[src/rtl/bcd_stopwatch.sv]
// Four-digit BCD stopwatch with start/stop, lap freeze and clear buttons.
// Buttons are synchronised and edge-detected locally; a prescaler divides
// clk down to count ticks, and the live count can be frozen on data_out.
module bcd_stopwatch #(
    parameter int DIV = 500000
) (
    input  logic        clk,
    input  logic        rst,
    input  logic        btn_start,
    input  logic        btn_lap,
    input  logic        btn_clear,
    output logic [15:0] data_out,
    output logic        running,
    output logic        lap_hold,
    output logic        overflow,
    output logic        tick
);

    localparam int PW = (DIV > 1) ? $clog2(DIV) : 1;
    localparam logic [PW-1:0] LAST = PW'(DIV - 1);

    logic [2:0]    btnRaw;
    logic [2:0]    btnSync1;
    logic [2:0]    btnSync2;
    logic [2:0]    btnDelay;
    logic [2:0]    btnRise;
    logic          startEdge;
    logic          lapEdge;
    logic          clearEdge;
    logic          clearNow;
    logic [PW-1:0] prescaler;
    logic [15:0]   liveCount;
    logic [15:0]   holdCount;
    logic [15:0]   countInc;
    logic          countWrap;

    assign btnRaw    = {btn_clear, btn_lap, btn_start};
    assign btnRise   = btnSync2 & ~btnDelay;
    assign startEdge = btnRise[0];
    assign lapEdge   = btnRise[1];
    assign clearEdge = btnRise[2];

    // Clear only has an effect while the stopwatch is stopped.
    assign clearNow  = clearEdge & ~running;

    assign tick      = running && (prescaler == LAST);

    assign data_out  = lap_hold ? holdCount : liveCount;

    // Two-flop synchroniser plus a delay flop per button for rising-edge detection.
    always_ff @(posedge clk or posedge rst) begin
        if (rst) begin
            btnSync1 <= 3'b000;
            btnSync2 <= 3'b000;
            btnDelay <= 3'b000;
        end else begin
            btnSync1 <= btnRaw;
            btnSync2 <= btnSync1;
            btnDelay <= btnSync2;
        end
    end

    // BCD increment of the live count; carry out of the top digit marks a wrap.
    always_comb begin
        logic carry;
        countInc = liveCount;
        carry    = 1'b1;
        for (int i = 0; i < 4; i++) begin
            if (carry) begin
                if (liveCount[i*4 +: 4] >= 4'd9) begin
                    countInc[i*4 +: 4] = 4'd0;
                end else begin
                    countInc[i*4 +: 4] = liveCount[i*4 +: 4] + 4'd1;
                    carry              = 1'b0;
                end
            end
        end
        countWrap = carry;
    end

    // Run/stop toggles on every start edge.
    always_ff @(posedge clk or posedge rst) begin
        if (rst) begin
            running <= 1'b0;
        end else if (startEdge) begin
            running <= ~running;
        end
    end

    // Prescaler and live count advance only while running; prescaler holds when stopped.
    always_ff @(posedge clk or posedge rst) begin
        if (rst) begin
            prescaler <= '0;
            liveCount <= 16'h0000;
            overflow  <= 1'b0;
        end else if (clearNow) begin
            prescaler <= '0;
            liveCount <= 16'h0000;
            overflow  <= 1'b0;
        end else if (running) begin
            if (prescaler == LAST) begin
                prescaler <= '0;
                liveCount <= countInc;
                if (countWrap) begin
                    overflow <= 1'b1;
                end
            end else begin
                prescaler <= prescaler + PW'(1);
            end
        end
    end

    // Lap edge alternates between capturing the pre-increment live count and releasing it.
    always_ff @(posedge clk or posedge rst) begin
        if (rst) begin
            lap_hold  <= 1'b0;
            holdCount <= 16'h0000;
        end else if (clearNow) begin
            lap_hold  <= 1'b0;
        end else if (lapEdge) begin
            if (!lap_hold) begin
                holdCount <= liveCount;
                lap_hold  <= 1'b1;
            end else begin
                lap_hold  <= 1'b0;
            end
        end
    end

endmodule

[config.mk]
export PLATFORM = ihp-sg13g2
export DESIGN_NAME = bcd_stopwatch
export DESIGN_NICKNAME = d
export VERILOG_FILES = /design/src/rtl/bcd_stopwatch.sv
export SDC_FILE = /design/constraint.sdc
export NUM_CORES = 1
export LEC_CHECK = 0
export ABC_AREA = 0
export BUFFER_PORTS_ARGS = -buffer_cell sg13g2_buf_4
export CELL_PAD_IN_SITES_DETAIL_PLACEMENT = 1
export CELL_PAD_IN_SITES_GLOBAL_PLACEMENT = 1
export CORE_ASPECT_RATIO = 0.8
export CORE_MARGIN = 20
export CORE_UTILIZATION = 30
export DETAILED_ROUTE_END_ITERATION = 16
export GPL_TIMING_DRIVEN = 0
export PLACE_DENSITY = 0.53
export RECOVER_POWER = 100
export SYNTH_ARGS = -nofsm -noshare
export SYNTH_HDL_FRONTEND = slang
export SYNTH_SLANG_ARGS = --single-unit
export TNS_END_PERCENT = 20
[constraint.sdc]
create_clock -name clk -period 2.1 [get_ports clk]
set_input_delay 0.525 -clock clk [delete_from_list [all_inputs] [get_ports clk]]
set_output_delay 0.525 -clock clk [all_outputs]
set_load 0.02 [all_outputs]
[ihp-sg13g2_excerpts/config.mk]
# Excerpt of ihp-sg13g2/config.mk
# A value set with ?= is a default, which the design's own settings replace.
export DONT_USE_CELLS += \
sg13g2_lgcp_1 \
sg13g2_sighold \
sg13g2_slgcp_1 \
sg13g2_dfrbp_2
export CORE_MARGIN ?= 17.5
export PLACE_DENSITY ?= 0.65
export MIN_ROUTING_LAYER    ?= Metal2
export MAX_ROUTING_LAYER    ?= Metal5
[ihp-sg13g2_excerpts/tech.lef]
# Excerpt of ihp-sg13g2/lef/sg13g2_tech.lef
LAYER Metal1
  TYPE ROUTING ;
  DIRECTION HORIZONTAL ;
  PITCH 0.42 ;
  WIDTH 0.16 ;
END Metal1
LAYER Metal2
  TYPE ROUTING ;
  DIRECTION VERTICAL ;
  PITCH 0.48 ;
  WIDTH 0.20 ;
END Metal2
LAYER Metal3
  TYPE ROUTING ;
  DIRECTION HORIZONTAL ;
  PITCH 0.42 ;
  WIDTH 0.20 ;
END Metal3
LAYER Metal4
  TYPE ROUTING ;
  DIRECTION VERTICAL ;
  PITCH 0.48 ;
  WIDTH 0.20 ;
END Metal4
LAYER Metal5
  TYPE ROUTING ;
  DIRECTION HORIZONTAL ;
  PITCH 0.42 ;
  WIDTH 0.20 ;
END Metal5
# Excerpt of ihp-sg13g2/lef/sg13g2_stdcell.lef
SITE CoreSite
  CLASS CORE ;
  SIZE 0.48 BY 3.78 ;
END CoreSite
[ihp-sg13g2_excerpts/setRC.tcl]
# Excerpt of ihp-sg13g2/setRC.tcl
# Resistance in kohm and capacitance in pF, per um of wire. Final timing uses extracted values instead.
set_layer_rc -layer Metal2 -resistance 2.53519E-03 -capacitance 1.69121E-04
set_layer_rc -layer Metal3 -resistance 1.54329E-03 -capacitance 1.82832E-04
set_layer_rc -layer Metal4 -resistance 6.31424E-04 -capacitance 1.66454E-04
set_layer_rc -layer Metal5 -resistance 6.84051E-04 -capacitance 8.57431E-05
set_wire_rc -signal -resistance 2.07259E-03 -capacitance 1.73072E-04
set_wire_rc -clock -resistance 2.48603E-03 -capacitance 1.44812E-04
[ihp-sg13g2_excerpts/cells.lib]
/* Excerpt of the cell library that the flow read, with its values unchanged. Cells: for some kinds
   of gate, the type with the most instances after synthesis of the first run. It also covers part
   of the worst setup path after synthesis of the first run. Some of that path's arcs have their
   delay table, in full. The other tables are samples, cut to their first index points. Everything
   else is left out. */
/* ihp-sg13g2/lib/sg13g2_stdcell_typ_1p20V_25C.lib */
library (sg13g2_stdcell_typ_1p20V_25C) {
  delay_model : table_lookup;
  capacitive_load_unit (1,pf);
  leakage_power_unit : "1pW";
  time_unit : "1ns";
  voltage_unit : "1V";
  input_threshold_pct_fall : 50;
  input_threshold_pct_rise : 50;
  nom_temperature : 25;
  nom_voltage : 1.2;
  output_threshold_pct_fall : 50;
  output_threshold_pct_rise : 50;
  slew_lower_threshold_pct_fall : 20;
  slew_lower_threshold_pct_rise : 20;
  slew_upper_threshold_pct_fall : 80;
  slew_upper_threshold_pct_rise : 80;
  operating_conditions (sg13g2_stdcell_typ_1p20V_25C) {
    process : 1;
    temperature : 25;
    voltage : 1.2;
  }
  power_lut_template (POWER_7x7ds1) {
    variable_1 : input_transition_time;
    variable_2 : total_output_net_capacitance;
  }
  lu_table_template (TIMING_DELAY_7x7ds1) {
    variable_1 : input_net_transition;
    variable_2 : total_output_net_capacitance;
  }
  power_lut_template (passive_POWER_7x1ds1) {
    variable_1 : input_transition_time;
  }
  cell (sg13g2_buf_8) {
    area : 23.5872;
    pin (X) {
      direction : "output";
      function : "A";
      timing () {
        related_pin : "A";
        timing_sense : positive_unate;
        timing_type : combinational;
        cell_rise (TIMING_DELAY_7x7ds1) {
          index_1 ("0.0186, 0.0966, 0.174, 0.3294, 0.6408, 1.263, 2.5074");
          index_2 ("0.001, 0.1872, 0.312, 0.5184, 0.864, 1.44, 2.4");
          values ( \
            "0.0558704, 0.128711, 0.172578, 0.244419, 0.365035, 0.565099, 0.898737", \
            "0.0936785, 0.167695, 0.211413, 0.283443, 0.403843, 0.604508, 0.938082", \
            "0.118276, 0.194256, 0.23788, 0.309986, 0.430223, 0.630608, 0.964049", \
            "0.153844, 0.234287, 0.277558, 0.348997, 0.468887, 0.668695, 1.00243", \
            "0.202884, 0.292883, 0.335451, 0.406911, 0.526009, 0.725633, 1.05896", \
            "0.269509, 0.377137, 0.419155, 0.489546, 0.608051, 0.806617, 1.13888", \
            "0.359444, 0.487487, 0.536873, 0.606497, 0.725066, 0.923544, 1.25452" \
          );
        }
      }
    }
    pin (A) {
      direction : "input";
      capacitance : 0.00856578;
      rise_capacitance : 0.00870885;
      fall_capacitance : 0.00842272;
    }
  }
  cell (sg13g2_dfrbpq_1) {
    area : 48.9888;
    cell_leakage_power : 510.516;
    pin (Q) {
      direction : "output";
      function : "IQ";
      timing () {
        related_pin : "CLK";
        timing_sense : non_unate;
        timing_type : rising_edge;
        cell_rise (TIMING_DELAY_7x7ds1) {
          index_1 ("0.0186, 0.0966, 0.174, 0.3294, 0.6408, 1.263, 2.5074");
          index_2 ("0.001, 0.0234, 0.039, 0.0648, 0.108, 0.18, 0.3");
          values ( \
            "0.156312, 0.221556, 0.264872, 0.336742, 0.456284, 0.655461, 0.98727", \
            "0.193883, 0.259702, 0.303134, 0.374646, 0.494267, 0.693571, 1.02603", \
            "0.219552, 0.28525, 0.328671, 0.400172, 0.519756, 0.718981, 1.05283", \
            "0.258003, 0.323679, 0.367198, 0.438686, 0.558207, 0.75734, 1.0894", \
            "0.313349, 0.378983, 0.422406, 0.494019, 0.613563, 0.812697, 1.14462", \
            "0.389671, 0.455303, 0.498808, 0.570266, 0.689911, 0.889149, 1.22102", \
            "0.492522, 0.55849, 0.601935, 0.673454, 0.793027, 0.992345, 1.32417" \
          );
        }
      }
    }
    pin (CLK) {
      direction : "input";
      capacitance : 0.00276968;
      rise_capacitance : 0.00296935;
      fall_capacitance : 0.00253673;
      internal_power () {
        rise_power (passive_POWER_7x1ds1) {
          index_1 ("0.0186, 0.0966, 0.174");
          values ( \
            "0.0110468, 0.0106605, 0.0106869" \
          );
        }
      }
    }
    pin (D) {
      direction : "input";
      capacitance : 0.00141962;
      rise_capacitance : 0.00140953;
      fall_capacitance : 0.00142972;
    }
    pin (RESET_B) {
      direction : "input";
      capacitance : 0.00508666;
      rise_capacitance : 0.00509659;
      fall_capacitance : 0.00507838;
    }
    ff (IQ,IQN) {
      clear : "RESET_B'";
      clocked_on : "CLK";
      next_state : "D";
    }
  }
  cell (sg13g2_mux2_1) {
    area : 18.144;
    cell_leakage_power : 246.339;
    pin (X) {
      direction : "output";
      function : "(!S*A0)+(S*A1)";
      internal_power () {
        related_pin : "S";
        rise_power (POWER_7x7ds1) {
          index_1 ("0.0186, 0.0966");
          index_2 ("0.001, 0.0234");
          values ( \
            "0.00907677, 0.00945737", \
            "0.00898543, 0.00934673" \
          );
        }
      }
    }
    pin (A0) {
      direction : "input";
      capacitance : 0.00278055;
      rise_capacitance : 0.00282301;
      fall_capacitance : 0.00273808;
    }
    pin (A1) {
      direction : "input";
      capacitance : 0.00288461;
      rise_capacitance : 0.0029269;
      fall_capacitance : 0.00284232;
    }
    pin (S) {
      direction : "input";
      capacitance : 0.00505031;
      rise_capacitance : 0.00509659;
      fall_capacitance : 0.00500403;
    }
  }
  cell (sg13g2_nand2_1) {
    area : 7.2576;
    cell_leakage_power : 81.2456;
    pin (Y) {
      direction : "output";
      function : "!(A*B)";
      timing () {
        related_pin : "B";
        timing_sense : negative_unate;
        timing_type : combinational;
        cell_fall (TIMING_DELAY_7x7ds1) {
          index_1 ("0.0186, 0.0966, 0.174, 0.3294, 0.6408, 1.263, 2.5074");
          index_2 ("0.001, 0.0234, 0.039, 0.0648, 0.108, 0.18, 0.3");
          values ( \
            "0.0350609, 0.128175, 0.191859, 0.297118, 0.473446, 0.766725, 1.25585", \
            "0.0596944, 0.16506, 0.229528, 0.335047, 0.5114, 0.805367, 1.2942", \
            "0.0739712, 0.196359, 0.264002, 0.370969, 0.547623, 0.84148, 1.33094", \
            "0.0923331, 0.247586, 0.323694, 0.43819, 0.618674, 0.913244, 1.40263", \
            "0.116725, 0.327295, 0.421046, 0.55329, 0.750662, 1.05624, 1.54838", \
            "0.151386, 0.445147, 0.56843, 0.735453, 0.970356, 1.31214, 1.83084", \
            "0.202186, 0.606791, 0.781096, 1.00635, 1.30755, 1.72415, 2.31785" \
          );
        }
      }
    }
    pin (A) {
      direction : "input";
      capacitance : 0.00288593;
      rise_capacitance : 0.00292764;
      fall_capacitance : 0.00284422;
    }
    pin (B) {
      direction : "input";
      capacitance : 0.00297812;
      rise_capacitance : 0.00309603;
      fall_capacitance : 0.0028602;
    }
  }
  cell (sg13g2_nor2_1) {
    area : 7.2576;
    cell_leakage_power : 82.9235;
    pin (Y) {
      direction : "output";
      function : "!(A+B)";
    }
    pin (A) {
      direction : "input";
      capacitance : 0.00304068;
      rise_capacitance : 0.00301218;
      fall_capacitance : 0.00306918;
    }
    pin (B) {
      direction : "input";
      capacitance : 0.00291906;
      rise_capacitance : 0.00299277;
      fall_capacitance : 0.00284534;
    }
  }
  cell (sg13g2_o21ai_1) {
    area : 9.072;
    cell_leakage_power : 126.64;
    pin (Y) {
      direction : "output";
      function : "!((A1+A2)*B1)";
    }
    pin (A1) {
      direction : "input";
      capacitance : 0.00337155;
      rise_capacitance : 0.00346418;
      fall_capacitance : 0.00327892;
    }
    pin (A2) {
      direction : "input";
      capacitance : 0.0033406;
      rise_capacitance : 0.00352754;
      fall_capacitance : 0.00315366;
    }
    pin (B1) {
      direction : "input";
      capacitance : 0.00320963;
      rise_capacitance : 0.00329962;
      fall_capacitance : 0.00311964;
    }
  }
}
* Use of the excerpt's cells after synthesis of the first run
** Cells by type
- dfrbpq_1 :: count 63, area 3086.3 µm²
- mux2_1 :: count 34, area 616.9 µm²
- nand2_1 :: count 26, area 188.7 µm²
- o21ai_1 :: count 18, area 163.3 µm²
- nor2_1 :: count 15, area 108.9 µm²
- buf_8 :: count 1, area 23.6 µm²
- other types (22) :: count 147, area 1516.6 µm²
- total :: count 304, area 5704.2 µm²

* Slew, load and delay along the worst setup path after synthesis of the first run
No wires, ideal clock.
** Launch
- Path kind :: reg2out
- Clock arrival at the launching flip-flop :: 0.0000 ns
** Arcs
- dfrbpq_1 :: pins CLK -> Q, edges rise -> rise, input transition 0.0000 ns, fanout 6, load 0.0222 pF, arc delay 0.2090 ns, arrival at the output 0.2090 ns
- and4_1 :: pins D -> X, edges rise -> rise, input transition 0.0986 ns, fanout 1, load 0.0087 pF, arc delay 0.1968 ns, arrival at the output 0.4058 ns
- buf_8 :: pins A -> X, edges rise -> rise, input transition 0.0609 ns, fanout 6, load 0.0181 pF, arc delay 0.0832 ns, arrival at the output 0.4889 ns
- nand2_1 :: pins B -> Y, edges rise -> fall, input transition 0.0246 ns, fanout 2, load 0.0081 pF, arc delay 0.0667 ns, arrival at the output 0.5556 ns
- nor4_1 :: pins B -> Y, edges fall -> rise, input transition 0.0711 ns, fanout 1, load 0.0200 pF, arc delay 0.3549 ns, arrival at the output 0.9105 ns
** At the end point
- Arrival time :: 0.9105 ns
- Required time :: 1.5750 ns
- Setup slack :: 0.6645 ns

==> results.cfg, run 1 <==
[yosys]
syn_inst = 304
yosys-top-cells-count = dfrbpq_1, mux2_1, nand2_1
synth_ff_type = dfrbpq_1
yosysWarningCount = 1
synth_area_per_cell_um2 = 18.76
seq_area_frac_synth_pct = 54.11
synth-simple-area-share_pct = 21.95
synth_top_area_cell = dfrbpq_1
synth.net_count = 309
synth.most_common_cell = dfrbpq_1
synth.distinct_cells = 28
synthesis.area_um2 = 5704
synth_xor_area_share_pct = 3.308
synth_area_leaders = dfrbpq_1, mux2_1, nand2_1
netlist.area_leader.share_pct = 54.11
synthMuxAreaShare_pct = 10.81
synth-compound-area-share_pct = 6.770
synth.ff_latch_count = 63
synth_comb_area_leader = simple AND/OR/NAND/NOR gates

[critical_path]
crit_end = data_out[12]
rrSetupSlack_ns = 0.25
worst_path_largest_cell_delay_ns = 0.27
criticalPathCategory = register to output port
startpoint = lap_hold
reg2reg_depth = 8
worstReg2RegStart = running
r2r-end = holdCount[10]
end_kind = output port
cp-start-kind = register
arrival_ns = 1.40
worstPathCellList = buf_1 > buf_1 > buf_1 > mux2_1 > buf_1
critPathMostFrequentCell = buf_1
slowest_stage = buf_1
critPathMaxFanout = 8
crit_required_ns = 1.57

[floorplan]
num_rows = 31
dieArea_um2 = 31710
die_w_um = 194.2
core_region_area_um2 = 18000
nWellTaps = 0
die_y_um = 163.3
ioPinCount = 25
initial_core_util_pct = 31.69

[cells_and_area]
fillers = 1231
num_antenna_cells = 0
final-instance-count-excl-fill = 366
seqCellArea_um2 = 3086
layout-drive-gt1-share_pct = 4.918
utilization_pct = 37.61
areaGrowthSynthToFinish_pct = 18.67
design_area_um2 = 6770
nets = 372
multi_input_comb_area_um2 = 2415

[worst_hold_path]
hold_class = register to register

[placed_design]
hpwl_mm = 8.443
dpl_worst_slack_ns = 0.2305
placed_cell_area_um2 = 6198
port_buffers = 24
dpl.cell_count = 348
gp_congestion = 0.4820

[power]
total_power_mw = 3.652
p_leak_nw = 712.2
powerDensity_nw_per_um2 = 539.4
vdd_drop_max_mv = 4.659

[routing]
vias_per_cell = 6.664
drt_first_pass_iters = 5
drt-metal2-wl_mm = 5.591
wl_metal4_um = 34
drt-initial-drc-count = 98
totalWireLength_mm = 11.31
postRouteAntennaNets = 0
vias = 2439
dr_wl_metal3_mm = 5.656
drcViolationCount = 0
wl_per_cell_um = 30.90

[cts]
cts_made_buffers = 17
clock-root-buffer = buf_8
cts.sinks = 63
cts_resized = 0
postCtsHoldBufs = 0
cts_tree = built
clock_path_buffers = 2
cts-htree-levels = 4
cts.clk_slew.worst_paths_ns = 0.03
worstSkewPairLatency_ns = 0.29
cts_setup_buffers = 0

[global_routing]
grt_max_degree = 17
grtUsageTotal_pct = 5.203
antenna_found_initial = 0
grt_pass1_vias = 2728
grt_pass1_wl_mm = 18.12
overflow = 0

[status]
violations = max-fanout violations
outcome = finished, violations left

[timing]
slew-limit-headroom_pct = 77.32
final.period_utilization_pct = 91.63
rsz0062_at_grt = no
finalHoldViolations = 0
fin_worst_skew_ns = 0.005553
drv_fanout = 1
maxSlewViolCount = 0
worst_pin_slew_ns = 0.5686
setup_viol = 0
period_needed_ns = 1.924
fmax_mhz = 519.7
fin_ws_ns = 0.1757

[flow_run]
maxCapViolations = 0
[routing by layer]
| metal | GRT usage [%] | up-vias | part of all wire, % |
|---|---|---|---|
| Metal3 | 9.553 | 15 | 50 |
| Metal2 | 11.41 | 1149 | 49 |
| Metal4 | 0 | 6 | 0.30 |
| Metal1 | - | 1269 | - |
| Metal5 | 0 | - | 0.24 |
[kinds of logic after synthesis]
logic type / Yosys count
flip-flops: 63
AND/OR/NAND/NOR: 129
AO/OA/AOI/OAI: 40
XOR/XNOR: 13
buffers and inverters: 25
multiplexers: 34
[layout by cell type (no fill, tap or decap)]
master | synthesis | final
dfrbpq_1 | 63 | 63
buf_1 | 11 | 51
mux2_1 | 34 | 34
nand2_1 | 26 | 26
o21ai_1 | 18 | 18
nand3_1 | 18 | 18
nand4_1 | 16 | 16
buf_16 | 0 | 16
nor2_1 | 15 | 15
inv_1 | 13 | 14
a21oi_1 | 12 | 12
nor3_1 | 8 | 9
nand2b_1 | 8 | 8
nor4_1 | 6 | 8
xor2_1 | 8 | 8
and4_1 | 7 | 7
a22oi_1 | 7 | 7
nor2b_1 | 5 | 5
xnor2_1 | 5 | 5
dlygate4sd2_1 | 0 | 4
and2_1 | 3 | 3
or3_1 | 3 | 3
or4_1 | 3 | 3
or2_1 | 3 | 3
a21o_1 | 3 | 3
nand3b_1 | 3 | 3
and3_1 | 2 | 2
buf_8 | 1 | 1
buf_4 | 0 | 1
[power breakdown]
part	switching (mW)	internal (mW)
sequential	0.0419	1.70
combinational	0.206	0.131
clock	0.430	1.14
[state kept, by name, summed over array words and instances, names as in the netlist, 3 cells and up]
register	cells
prescaler	19
holdCount	16
liveCount	16
btnDelay	3
btnSync1	3
btnSync2	3
[stage by stage]
stage | hold WS [ns] | setup TNS [ns]
4_1_cts | 0.1929 | 0
3_5_place_dp | 0.1856 | 0
2_1_floorplan | 0.1836 | 0
5_1_grt | 0.1993 | 0
6_report | 0.1920 | 0
3_3_place_gp | 0.1844 | -19.18
[critical path: cells and delay by family, from the launching register on]
family	cells	cell delay [ns]
flip-flops	1	0.18
multiplexers	1	0.24
buffers and inverters	4	0.69
[area by class of cell]
type	instances	area share (%)
Multi-Input combinational cell	216	35.67
Clock inverter	1	0.08041
Buffer	12	1.287
Clock buffer	17	11.07
Timing Repair Buffer	44	5.253
Inverter	13	1.045
Sequential cell	63	45.59
[worst min path at each step]
| stage | from | to | cells after the start |
|---|---|---|---|
| detailed placement | btnSync1[1] | btnSync2[1] | 0 |
| CTS | btnSync1[1] | btnSync2[1] | 0 |
| global route | btnSync1[1] | btnSync2[1] | 0 |
| finish | btnSync1[0] | btnSync2[0] | 0 |
| global placement | btnSync1[2] | btnSync2[2] | 0 |
| floorplan | btnSync1[0] | btnSync2[0] | 0 |
(Power assumes the default switching activity.)
==> run 2: changes to the inputs <==
--- a/config.mk
+++ b/config.mk
@@ -10,7 +10,6 @@
 export CELL_PAD_IN_SITES_DETAIL_PLACEMENT = 1
 export CELL_PAD_IN_SITES_GLOBAL_PLACEMENT = 1
 export CORE_ASPECT_RATIO = 0.8
-export CORE_MARGIN = 20
 export CORE_UTILIZATION = 30
 export DETAILED_ROUTE_END_ITERATION = 16
 export GPL_TIMING_DRIVEN = 0
==> results.cfg, run 2 (synthesis results as in run 1) <==
[timing]
finalHoldViolations = 0
fin_worst_skew_ns = 0.004902
rsz0062_at_grt = no
fmax_mhz = 519.6
setup_viol = 0
final.setup.tns_ns = 0
worst_pin_slew_ns = 0.5315
period_needed_ns = 1.924
drv_fanout = 1
slew-limit-headroom_pct = 78.80
final.period_utilization_pct = 91.64
maxSlewViolCount = 0

[cts]
clock-root-buffer = buf_8
postCtsHoldBufs = 0
clock_path_buffers = 2
cts.sinks = 63
cts_made_buffers = 17
worstSkewPairLatency_ns = 0.30
cts_resized = 0
cts-htree-levels = 4
cts_setup_buffers = 0
cts_tree = built
cts.clk_slew.worst_paths_ns = 0.03

[cells_and_area]
fillers = 1280
areaGrowthSynthToFinish_pct = 18.67
num_antenna_cells = 0
largest_register_ffs = 19
largest-register = prescaler
nets = 372
final_cell_mix = dfrbpq_1, buf_1, mux2_1
final_common_cell = dfrbpq_1
layout-drive-gt1-share_pct = 4.918
reg_top3 = prescaler: 19 flops, holdCount: 16 flops, liveCount: 16 flops

[critical_path]
criticalPathCategory = register to output port
reg2reg_depth = 8
critPathMaxFanout = 6
crit_required_ns = 1.57
cp-start-kind = register
end_kind = output port
arrival_ns = 1.40

[routing]
postRouteAntennaNets = 0
wl_metal4_um = 8
drt-metal2-wl_mm = 5.550
dr_wl_metal3_mm = 5.593
totalWireLength_mm = 11.15
drcViolationCount = 0
drt-initial-drc-count = 99
drt_first_pass_iters = 4
wl_per_cell_um = 30.47
vias = 2414
top_layer = Metal4
vias_per_cell = 6.596

[global_routing]
grt_pass1_vias = 2727
grt_pass1_wl_mm = 18.20
overflow = 0
grtUsageTotal_pct = 5.575
antenna_found_initial = 0
grt_max_degree = 17

[flow_run]
maxCapViolations = 0

[placed_design]
gp_congestion = 0.4626
hpwl_mm = 8.304
port_buffers = 24

[worst_hold_path]
hold_class = register to register
whs_path_depth = 0

[power]
powerDensity_nw_per_um2 = 541.0
p_leak_nw = 748.6
vdd_drop_max_mv = 4.760
total_power_mw = 3.662

[status]
violations = max-fanout violations
outcome = finished, violations left

[floorplan]
die_y_um = 158.3
initial_core_util_pct = 30.70
die_w_um = 189.2
core_region_area_um2 = 18580
ioPinCount = 25
nWellTaps = 0
num_rows = 32
dieArea_um2 = 29950
==> run 2: cell counts in the layout (fill, tap and decap cells not counted) <==
No cell type changed its count.
==> run 2: metal layers <==
metal | global-route usage, % | up-vias
Metal1 | - | 1274
Metal2 | 13.08 | 1134
Metal3 | 9.640 | 6
Metal4 | 0 | 0
Metal5 | 0 | -
==> run 2: critical path: stages (launching register included) <==
cell,delay (ns)
dfrbpq_1,0.25
and4_1,0.19
buf_1,0.15
nand2_1,0.13
nor4_1,0.22
buf_4,0.17
==> run 2: metrics by stage <==
| stage | util, % | area [µm²] | cells | hold WS (ns) | setup WS, ns |
|---|---|---|---|---|---|
| 2_1_floorplan | - | 5704 | 304 | 0.1836 | 0.2629 |
| 3_3_place_gp | 32.58 | 6053 | 328 | 0.1846 | -0.3396 |
| 3_5_place_dp | 33.36 | 6198 | 348 | 0.1848 | 0.2032 |
| 4_1_cts | 37.42 | 6953 | 366 | 0.1925 | 0.1325 |
| 5_1_grt | 36.44 | 6770 | 366 | 0.1932 | 0.02095 |
| 6_report | 36.44 | 6770 | 366 | 0.1919 | 0.1756 |
==> run 2: power breakdown <==
part | internal (mW) | switching [mW]
sequential | 1.70 | 0.0435
clock | 1.14 | 0.440
combinational | 0.131 | 0.205
==> run 2: path summary, 6_finish.rpt <==
| kind | from | to | slack (ns) |
|---|---|---|---|
| setup reg to reg | running | holdCount[0] | 0.27 |
| setup / recovery | prescaler[0] | tick | 0.18 |
| max in group asynchronous | rst | prescaler[17] | 0.93 |
| hold reg to reg | btnSync1[1] | btnSync2[1] | 0.19 |
| min in group asynchronous | rst | holdCount[3] | 0.86 |
| hold / removal | btnSync1[1] | btnSync2[1] | 0.19 |
==> run 2: final cells by class <==
class | count | area, µm² | area share (%)
flip-flops and latches | 63 | 3086 | 45.59
inverters | 13 | 70.76 | 1.045
repair buffers | 44 | 355.6 | 5.253
plain buffers | 12 | 87.09 | 1.287
multi-input cells | 216 | 2415 | 35.67
clock buffers | 17 | 749.3 | 11.07
clock inverters | 1 | 5.443 | 0.08041
==> run 3: changes to the inputs <==
--- a/config.mk
+++ b/config.mk
@@ -5,7 +5,7 @@
 export SDC_FILE = /design/constraint.sdc
 export NUM_CORES = 1
 export LEC_CHECK = 0
-export ABC_AREA = 0
+export ABC_AREA = 1
 export BUFFER_PORTS_ARGS = -buffer_cell sg13g2_buf_4
 export CELL_PAD_IN_SITES_DETAIL_PLACEMENT = 1
 export CELL_PAD_IN_SITES_GLOBAL_PLACEMENT = 1
@@ -13,7 +13,7 @@
 export CORE_UTILIZATION = 30
 export DETAILED_ROUTE_END_ITERATION = 16
 export GPL_TIMING_DRIVEN = 0
-export PLACE_DENSITY = 0.53
+export PLACE_DENSITY = 0.54
 export RECOVER_POWER = 100
 export SYNTH_ARGS = -nofsm -noshare
 export SYNTH_HDL_FRONTEND = slang
==> results.cfg, run 3 <==
[placed_design]
dpl.cell_count = 372
port_buffers = 24
hpwl_mm = 7.677
dpl_worst_slack_ns = 0.4421
placed_cell_area_um2 = 5937
gp_congestion = 0.4663

[power]
powerDensity_nw_per_um2 = 640.3
total_power_mw = 4.172
vdd_drop_max_mv = 49.80
p_leak_nw = 698.8

[routing]
drt-initial-drc-count = 80
postRouteAntennaNets = 0
vias = 2335
drt_first_pass_iters = 4
drcViolationCount = 0
totalWireLength_mm = 10.21
vias_per_cell = 5.987
wl_per_cell_um = 26.19

[cts]
cts.sinks = 63
worstSkewPairLatency_ns = 0.30
clock_path_buffers = 2
cts.clk_slew.worst_paths_ns = 0.03
cts_tree = built
clock-root-buffer = buf_8
cts-htree-levels = 4
cts_made_buffers = 17
cts_resized = 0
cts_setup_buffers = 0
postCtsHoldBufs = 0

[yosys]
synth_top_area_cell = dfrbpq_1
syn_inst = 332
synth_area_leaders = dfrbpq_1, nand2_1, mux2_1
seq_area_frac_synth_pct = 56.40
synth_area_per_cell_um2 = 16.48
synth.ff_latch_count = 63
synth.net_count = 337
yosys-top-cells-count = dfrbpq_1, nand2_1, inv_1
synth_ff_type = dfrbpq_1
synthesis.area_um2 = 5472
synth.most_common_cell = dfrbpq_1
netlist.area_leader.share_pct = 56.40
yosysWarningCount = 1
synth.distinct_cells = 25

[timing]
worst_pin_slew_ns = 0.4941
final.period_utilization_pct = 88.19
period_needed_ns = 1.852
fin_worst_skew_ns = 0.01783
fin_ws_ns = 0.2479
drv_fanout = 1
finalHoldViolations = 0
setup_viol = 0
slew-limit-headroom_pct = 80.29
maxSlewViolCount = 0
fmax_mhz = 539.9
rsz0062_at_grt = no

[floorplan]
nWellTaps = 0
num_rows = 31
core_region_area_um2 = 17660
die_y_um = 155.8
ioPinCount = 25
initial_core_util_pct = 30.98
die_w_um = 186
dieArea_um2 = 28980

[status]
violations = max-fanout violations
outcome = finished, violations left

[cells_and_area]
nets = 396
reg_top3 = prescaler: 19 flops, holdCount: 16 flops, liveCount: 16 flops
design_area_um2 = 6516
num_antenna_cells = 0
final-instance-count-excl-fill = 390
final_common_cell = dfrbpq_1
utilization_pct = 36.89
final_cell_mix = dfrbpq_1, nand2_1, buf_1, inv_1, o21ai_1
largest-register = prescaler
layout-drive-gt1-share_pct = 6.154
largest_register_ffs = 19
areaGrowthSynthToFinish_pct = 19.06

[global_routing]
grt_pass1_wl_mm = 16.80
use_metal3_pct = 9.387
grt_pass1_vias = 2597
antenna_found_initial = 0
gr-max-usage-layer = Metal2
grtUsagemetal4_pct = 0
grtUsageTotal_pct = 5.234
gr-usage-metal2_pct = 11.74
grt_max_degree = 17
overflow = 0

[worst_hold_path]
whs_path_depth = 0
hold_class = register to register

[critical_path]
crit_required_ns = 1.57
cp-start-kind = register
end_kind = output port
rrSetupSlack_ns = 0.32
criticalPathCategory = register to output port
critPathMaxFanout = 8
arrival_ns = 1.33
reg2reg_depth = 9

[flow_run]
maxCapViolations = 0
==> run 3: layer usage <==
metal   wire (µm)  share of wire (%)
Metal2       5021                 49
Metal3       5158                 51
Metal4         32               0.31
Metal5          0                  0
==> run 3: through the flow <==
step | setup TNS, ns | hold WS (ns)
6_report | 0 | 0.1919
5_1_grt | 0 | 0.1851
4_1_cts | 0 | 0.1921
3_5_place_dp | 0 | 0.1848
3_3_place_gp | -19.87 | 0.1845
2_1_floorplan | 0 | 0.1836
==> run 3: worst max-delay path, stage by stage, from the launching register on <==
cell and delay (ns):
dfrbpq_1 0.18, buf_1 0.15, buf_1 0.15, buf_1 0.22, nand2_1 0.09, o21ai_1 0.08
buf_1 0.16
==> run 3: power breakdown <==
part	internal, mW	total [mW]	switching, mW
clock network	1.14	1.58	0.435
registers	1.91	1.99	0.0822
logic	0.210	0.607	0.397
total	3.26	4.17	0.914
==> run 3: cell families (layout without fill, tap and decap cells) <==
logic type | Yosys count | after routing | synth area share, %
and+or+nand+nor | 134 | 134 | 20.39
DFF | 63 | 63 | 56.40
AOI/OAI and AO/OA | 61 | 61 | 10.28
buffers and inverters | 52 | 110 | 5.968
muxes | 17 | 17 | 5.637
xor gates and xnor gates | 5 | 5 | 1.326
==> run 3: worst paths after layout <==
kind,startpoint,to
max in group asynchronous,rst,btnDelay[2]
min in group asynchronous,rst,prescaler[8]
worst min register to register,btnSync1[0],btnSync2[0]
worst min-delay path,btnSync1[0],btnSync2[0]
worst max register to register,running,liveCount[12]
worst max-delay path,lap_hold,data_out[4]
==> run 3: cell type report <==
type	instances	area, µm²
fillers	1237	11150
flip-flops and latches	63	3086
multi-input cells	217	2030
clock buffers	17	749.3
repair buffers	40	326.6
inverters	43	235.9
plain buffers	9	81.65
clock inverters	1	5.443
